--- src/rtl/vga_sync_gen.sv ---
// VGA 640x480@60 timing generator running on clk100 with an internal 1-in-CLK_DIV pixel enable.
// Latency: all outputs registered from next-state counters; x/y/syncs/video_on describe the same pixel.
// No backpressure: free-running timing source; optional VGA_FRAME_COUNT_EN adds a 16-bit frame counter.
module vga_sync_gen #(
  parameter int CLK_DIV  = 4,
  parameter int H_ACTIVE = 640,
  parameter int H_FP     = 16,
  parameter int H_SYNC   = 96,
  parameter int H_BP     = 48,
  parameter int V_ACTIVE = 480,
  parameter int V_FP     = 10,
  parameter int V_SYNC   = 2,
  parameter int V_BP     = 33,
  parameter bit SYNC_POL = 1'b0
) (
  input  logic        clk100,
  input  logic        rst_n,
  output logic        pix_en,
  output logic        hsync,
  output logic        vsync,
  output logic        video_on,
  output logic [9:0]  x,
  output logic [9:0]  y,
  output logic        line_start,
  output logic        frame_start
`ifdef VGA_FRAME_COUNT_EN
  ,
  output logic [15:0] frame_count
`endif
);

  localparam int H_TOTAL = H_ACTIVE + H_FP + H_SYNC + H_BP;
  localparam int V_TOTAL = V_ACTIVE + V_FP + V_SYNC + V_BP;
  localparam int DW      = $clog2(CLK_DIV);

  localparam logic [DW-1:0] DIV_LAST = DW'(CLK_DIV - 1);
  localparam logic [9:0] H_LAST = 10'(H_TOTAL - 1);
  localparam logic [9:0] V_LAST = 10'(V_TOTAL - 1);
  localparam logic [9:0] H_VIS  = 10'(H_ACTIVE);
  localparam logic [9:0] V_VIS  = 10'(V_ACTIVE);
  localparam logic [9:0] HS_BEG = 10'(H_ACTIVE + H_FP);
  localparam logic [9:0] HS_END = 10'(H_ACTIVE + H_FP + H_SYNC);
  localparam logic [9:0] VS_BEG = 10'(V_ACTIVE + V_FP);
  localparam logic [9:0] VS_END = 10'(V_ACTIVE + V_FP + V_SYNC);

  logic [DW-1:0] div;
  logic [DW-1:0] div_nxt;
  logic [9:0]    h_cnt;
  logic [9:0]    v_cnt;
  logic [9:0]    h_nxt;
  logic [9:0]    v_nxt;
  logic          step;
  logic          h_wrap;
  logic          f_wrap;
  logic          hs_win;
  logic          vs_win;
  logic          vid_nxt;

  // Next-state divider and counters; the counters move on the edge that closes a pix_en cycle.
  always_comb begin
    step    = (div == DIV_LAST);
    div_nxt = step ? '0 : div + 1'b1;
    h_wrap  = step && (h_cnt == H_LAST);
    f_wrap  = h_wrap && (v_cnt == V_LAST);
    h_nxt   = h_cnt;
    if (step) begin
      h_nxt = h_wrap ? 10'd0 : h_cnt + 10'd1;
    end
    v_nxt = v_cnt;
    if (h_wrap) begin
      v_nxt = (v_cnt == V_LAST) ? 10'd0 : v_cnt + 10'd1;
    end
    hs_win  = (h_nxt >= HS_BEG) && (h_nxt < HS_END);
    vs_win  = (v_nxt >= VS_BEG) && (v_nxt < VS_END);
    vid_nxt = (h_nxt < H_VIS) && (v_nxt < V_VIS);
  end

  // State and registered outputs, all derived from the same next-state values so nothing skews.
  always_ff @(posedge clk100) begin
    if (!rst_n) begin
      div         <= '0;
      h_cnt       <= '0;
      v_cnt       <= '0;
      pix_en      <= 1'b0;
      hsync       <= ~SYNC_POL;
      vsync       <= ~SYNC_POL;
      video_on    <= 1'b0;
      line_start  <= 1'b0;
      frame_start <= 1'b0;
    end else begin
      div         <= div_nxt;
      h_cnt       <= h_nxt;
      v_cnt       <= v_nxt;
      pix_en      <= (div_nxt == DIV_LAST);
      hsync       <= hs_win ? SYNC_POL : ~SYNC_POL;
      vsync       <= vs_win ? SYNC_POL : ~SYNC_POL;
      video_on    <= vid_nxt;
      line_start  <= h_wrap;
      frame_start <= f_wrap;
    end
  end

`ifdef VGA_FRAME_COUNT_EN
  // Completed-frame counter, bumped on the same edge that raises frame_start; wraps naturally.
  always_ff @(posedge clk100) begin
    if (!rst_n) begin
      frame_count <= 16'd0;
    end else if (f_wrap) begin
      frame_count <= frame_count + 16'd1;
    end
  end
`endif

  assign x = h_cnt;
  assign y = v_cnt;

endmodule

--- config.mk ---
export PLATFORM = ihp-sg13g2
export DESIGN_NAME = vga_sync_gen
export DESIGN_NICKNAME = d
export VERILOG_FILES = /design/src/rtl/vga_sync_gen.sv
export SDC_FILE = /design/constraint.sdc
export NUM_CORES = 1
export LEC_CHECK = 0
export ABC_AREA = 1
export BUFFER_PORTS_ARGS = -buffer_cell sg13g2_buf_2
export CAP_MARGIN = 10
export CELL_PAD_IN_SITES_DETAIL_PLACEMENT = 0
export CELL_PAD_IN_SITES_GLOBAL_PLACEMENT = 1
export CORE_MARGIN = 25
export CORE_UTILIZATION = 35
export CTS_CLUSTER_SIZE = 5
export DETAILED_ROUTE_END_ITERATION = 10
export PLACE_DENSITY_LB_ADDON = 0.05
export SETUP_SLACK_MARGIN = 0.2
export SLEW_MARGIN = 20
export SYNTH_ARGS = -nofsm -noshare
export SYNTH_HDL_FRONTEND = slang
export SYNTH_SLANG_ARGS = --single-unit
export TNS_END_PERCENT = 100
--- constraint.sdc ---
create_clock -name clk100 -period 2.1 [get_ports clk100]
set_clock_uncertainty 0.15 [all_clocks]
set_input_delay 0.315 -clock clk100 [delete_from_list [all_inputs] [get_ports clk100]]
set_output_delay 0.315 -clock clk100 [all_outputs]
set_load 0.05 [all_outputs]
==> results.toml, run 1 <==
[floorplan]
die_w_um = 133
taps = 0
die_h_um = 133
ioPinCount = 28
die_area_mm2 = 0.0178
start_util_pct = 37.0
num_rows = 21
core-area_mm2 = 0.00655

[place]
place_hpwl_um = 3610
place_congestion = 0.496
numPortBuffers = 27

[clocking]
cts_sinks = 28
cts_buffer_depth = 2
cts.clk_slew.worst_paths_ns = 0.05
clkLatencyLatePin_ns = 0.20
numCtsBuffers = 5
cts_root_buf = "buf_4"
cts.htree.levels = 2
cts_tree = "built"

[routing]
vias = 1098
ant_nets = 0
drt_drc_violations_left = 0
wire_per_inst_um = 20.1
vias_per_cell = 5.06
drt-initial-drc-count = 40
drt_wl_total_um = 4360
drtPass1Iterations = 4

[job]
maxCapViolations = 0

[sta]
fanout_violations = 0
final_hold_viol_count = 0
max_freq_mhz = 584
rsz0062_at_grt = "no"
slew_headroom_pct = 87.5
whs_ns = 0.151
min_period_ns = 1.71
setup_viol = 0
final.period_utilization_pct = 81.6
tightest_slew_ns = 0.313
drv_slew = 0
fin_setup_tns_ns = 0

[yosys]
ys_ff_latch = 28
ys_warn_count = 1
seq_area_frac_synth_pct = 56.5
synthesis.area_mm2 = 0.00243
yosysUniqueCellTypes = 22
synth.avg_cell_area_um2 = 15.7
netlist_instances = 155

[setup_path]
path_common_cell = "nand2_2"
r2r_setup_slack_ns = 0.39
end_kind = "register"
critPathBufInv = 1
path_cells = "nand2_2 > nor3_2 > nand3_1 > buf_4 > nor3_2 > nand3_1 > nor2_2 > nand2_2 > xnor2_1 > nand2_2 > nor2b_2"
arrival_ns = 1.65
cp.required_ns = 2.03
regToRegEndpoint = "video_on"
critPathMaxStageDelay_ns = 0.21
path_class = "register to register"
rr_startpoint = "div[1]"
slowest_stage = "dfrbpq_1"
r2r_cells = 11
critPathTopFamily = "simple AND/OR/NAND/NOR gates"
cp-start-kind = "register"
startpoint = "div[1]"
cp.depth = 11
critPathMaxFanout = 6
cp-endpoint = "video_on"

[global_routing]
grt_antenna_before_repair = 0
gr-total-overflow = 0
grt_pass1_vias = 1154
grt_start_max_net_pins = 9
grt_usage_pct = 3.68
grt_pass1_wl_um = 7100

[pwr]
power_density_mw_per_mm2 = 319
ir_drop_mv = 1.72
power.leakage_nw = 232
power_mw = 0.947

[status]
status = "finished clean"

[finish]
areaGrowthSynthToFinish_pct = 22.3
fillCellCount = 414
antennaDiodeCount = 0
regArea_mm2 = 0.00137
nets = 221
drive_gt1_share_pct = 18.4
fin_util_pct = 45.3
multi_input_area_um2 = 922

[hold_path]
hp-class = "register to register"
hold_path_depth = 1
report_power, final:
group          total, mW  switching (mW)  internal (mW)
registers          0.720         0.00210          0.718
logic             0.0244          0.0190        0.00538
clock network      0.203           0.114         0.0883
total              0.947           0.135          0.812
worst min-delay path by stage:
stage	from	endpoint
after global routing	div[1]	pix_en
after CTS	div[0]	div[0]
after detailed placement	div[0]	div[0]
final	div[0]	div[0]
after global placement	div[0]	div[0]
after floorplan	div[0]	div[0]
cell usage in the layout (no fill, tap or decap):
cell,count
a21oi_1,7
and2_1,1
and3_1,1
buf_1,3
buf_2,27
buf_4,6
dfrbpq_1,28
inv_1,22
nand2_1,18
nand2_2,3
nand2b_1,4
nand3_1,6
nand4_1,7
nor2_1,28
nor2_2,1
nor2b_1,2
nor2b_2,1
nor3_1,15
nor3_2,2
nor4_1,1
o21ai_1,1
tiehi,28
xnor2_1,4
xor2_1,1
stage by stage:
step / setup slack [ns] / area, um2 / std cells
6_report: 0.387 / 2970 / 217
3_5_place_dp: 0.274 / 2880 / 210
2_1_floorplan: 0.336 / 2620 / 182
3_3_place_gp: 0.314 / 2880 / 210
5_1_grt: 0.197 / 2970 / 217
4_1_cts: 0.255 / 2950 / 215
cell type report:
class                      count  area share, %
inverter                      22           4.03
multi-input combinational    103           31.0
timing repair buffer          31           9.47
sequential                    28           46.2
clock buffer                   5           2.44
tie                           28           6.84
registers in the layout, summed over array words and instances, names as in the netlist:
signal       flops
vsync            1
pix_en           1
x               10
y               10
video_on         1
frame_start      1
line_start       1
hsync            1
div              2
layer usage:
| layer | up-vias | wire (um) | track usage (%) | share of wire [%] |
|---|---|---|---|---|
| Metal1 | 621 | - | - | - |
| Metal2 | 471 | 2320 | 8.89 | 53 |
| Metal5 | - | 0 | 0 | 0 |
| Metal3 | 6 | 2030 | 6.12 | 47 |
| Metal4 | 0 | 10 | 0 | 0.23 |
logic make-up (layout without fill, tap and decap cells):
kind of cell	after synthesis	in the layout	share of synthesized area (%)
compound gates	8	8	2.99
xor+xnor	5	5	2.99
other cells	1	28	0.299
simple gates	90	90	32.0
buf+inv	23	58	5.23
flops	28	28	56.5
worst reg2reg max path, delay by kind of cell (launching register included):
kind          cells  stage delay, ns
xor+xnor          1            0.12
buf+inv           1            0.10
flops             1            0.21
simple gates      9            1.03
synthesized netlist by cell type (all sizes together):
master | n | area share, %
tiehi | 1 | 0.30
xor2 | 1 | 0.60
nand2b | 4 | 1.5
xnor2 | 4 | 2.4
nand2 | 21 | 6.7
and3 | 1 | 0.52
o21ai | 1 | 0.37
and2 | 1 | 0.37
nor2 | 29 | 8.8
dfrbpq | 28 | 57
nand4 | 7 | 3.1
nand3 | 6 | 2.2
nor2b | 3 | 1.3
nor3 | 17 | 7.0
inv | 22 | 4.9
buf | 1 | 0.30
a21oi | 7 | 2.6
nor4 | 1 | 0.45
repair_timing:
item,in CTS,in global routing
setup buffers,0,2
endpoints found under the hold margin,0,0
endpoints found under the setup margin,0,6
gates resized for setup,0,0
hold buffers,0,0
Power figures use the tool's default switching activity.
==> run 2, diff against run 1 <==
- clock period: 2.1 -> 1.7 ns (I/O delays scaled with it)
==> run 2 against run 1 <==
Against the previous run: core utilization rose by 3.6 points; clock power up 27%; final cell count increased by 11%; critical path depth grew 1; combinational power is 35% higher; setup slack got worse by 0.21 ns; global-route usage hardly changed; critical endpoint unchanged; largest power group unchanged.
==> results.toml, run 2 (synthesized netlist as in run 1, its figures left out) <==
[routing]
drt_drc_violations_left = 0
drtPass1Iterations = 4
vias = 1198
vias_per_cell = 4.99
drt_wl_total_um = 4740
drt-initial-drc-count = 57
wire_per_inst_um = 19.8
ant_nets = 0

[global_routing]
grt_usage_pct = 3.67
gr-total-overflow = 0
grt_start_max_net_pins = 9
grt_antenna_before_repair = 0
grt_pass1_vias = 1138
grt_pass1_wl_um = 7180

[setup_path]
cp.required_ns = 1.63
critPathMaxFanout = 4
arrival_ns = 1.45
path_class = "register to register"
end_kind = "register"
cp-start-kind = "register"

[place]
numPortBuffers = 27
dpl_worst_slack_ns = 0.0996
place_hpwl_um = 3770
place_congestion = 0.494

[clocking]
numCtsBuffers = 5
cts.clk_slew.worst_paths_ns = 0.05
cts_tree = "built"
cts.htree.levels = 2
clkLatencyLatePin_ns = 0.20
cts_sinks = 28
cts_root_buf = "buf_4"
cts_buffer_depth = 2

[pwr]
ir_drop_mv = 4.63
power.leakage_nw = 215
power_mw = 1.18
power_density_mw_per_mm2 = 369

[floorplan]
start_util_pct = 37.0
ioPinCount = 28
taps = 0
die_w_um = 133
num_rows = 21
die_area_mm2 = 0.0178
die_h_um = 133
core-area_mm2 = 0.00655

[finish]
drive_gt1_share_pct = 26.3
nets = 242
fin_util_pct = 48.9
final_cell_mix = "32 x buf_2, 28 x tiehi, 23 x nor2_1"
fillCellCount = 423
final_common_cell = "buf_2"
areaGrowthSynthToFinish_pct = 32.0
antennaDiodeCount = 0

[sta]
final_hold_viol_count = 0
fanout_violations = 0
drv_slew = 0
tightest_slew_ns = 0.201
fin_setup_tns_ns = 0
setup_ws_ns = 0.182
min_period_ns = 1.52
rsz0062_at_grt = "yes"
max_freq_mhz = 659
slew_headroom_pct = 92.0
setup_viol = 0
final.period_utilization_pct = 89.3

[status]
status = "finished clean"

[hold_path]
hp-class = "input pin to register"

[job]
maxCapViolations = 0
## run 2: path summary, 6_finish.rpt
path              slack, ns  cells past startpoint  endpoint  startpoint
setup reg to reg       0.18                     12  video_on        x[0]
hold / removal         0.12                      3      y[8]       rst_n
setup / recovery       0.18                     12  video_on        x[0]
hold reg to reg        0.18                      2      y[6]        y[6]
## run 2: cell type report
type	instances	area, um2	area share [%]
inverters	22	123	3.85
clock buffers	7	87.1	2.72
repair buffers	52	435	13.6
multi-input cells	103	973	30.4
tie cells	28	203	6.34
flip-flops and latches	28	1380	43.1
## run 2: what timing repair did
item / 4_1_cts / 5_1_grt
hold buffers: 0 / 0
resized for setup: 6 / 13
pin swaps: 7 / 6
setup buffers: 6 / 10
setup endpoints to repair: 6 / 7
## run 2: critical path: stages (launching register included)
cell	delay [ns]
dfrbpq_2	0.20
inv_2	0.03
nor3_2	0.10
buf_1	0.10
nand4_1	0.15
nor3_2	0.20
buf_1	0.11
nand4_1	0.10
nand2_2	0.07
nor2_2	0.04
nand2_2	0.04
nand2_1	0.07
nor2b_2	0.04
## run 2: where the power goes
group | internal, mW | total (mW) | switching (mW)
Combinational | 0.00798 | 0.0329 | 0.0249
Clock | 0.122 | 0.257 | 0.135
Sequential | 0.889 | 0.892 | 0.00222
Total | 1.02 | 1.18 | 0.162
## run 2: stage by stage
step,hold slack [ns],instances,area (um2)
4_1_cts,0.122,230,3080
5_1_grt,0.126,240,3200
2_1_floorplan,0.117,182,2630
6_report,0.123,240,3200
3_5_place_dp,0.141,217,2930
3_3_place_gp,0.130,217,2930
## run 2: per-layer routing
metal   wire, um  GRT usage (%)  vias up  share of wire, %
Metal5         0              0        -                 0
Metal2      2620           9.20      519                55
Metal1         -              -      667                 -
Metal3      2080           5.86       12                44
Metal4        39              0        0              0.82
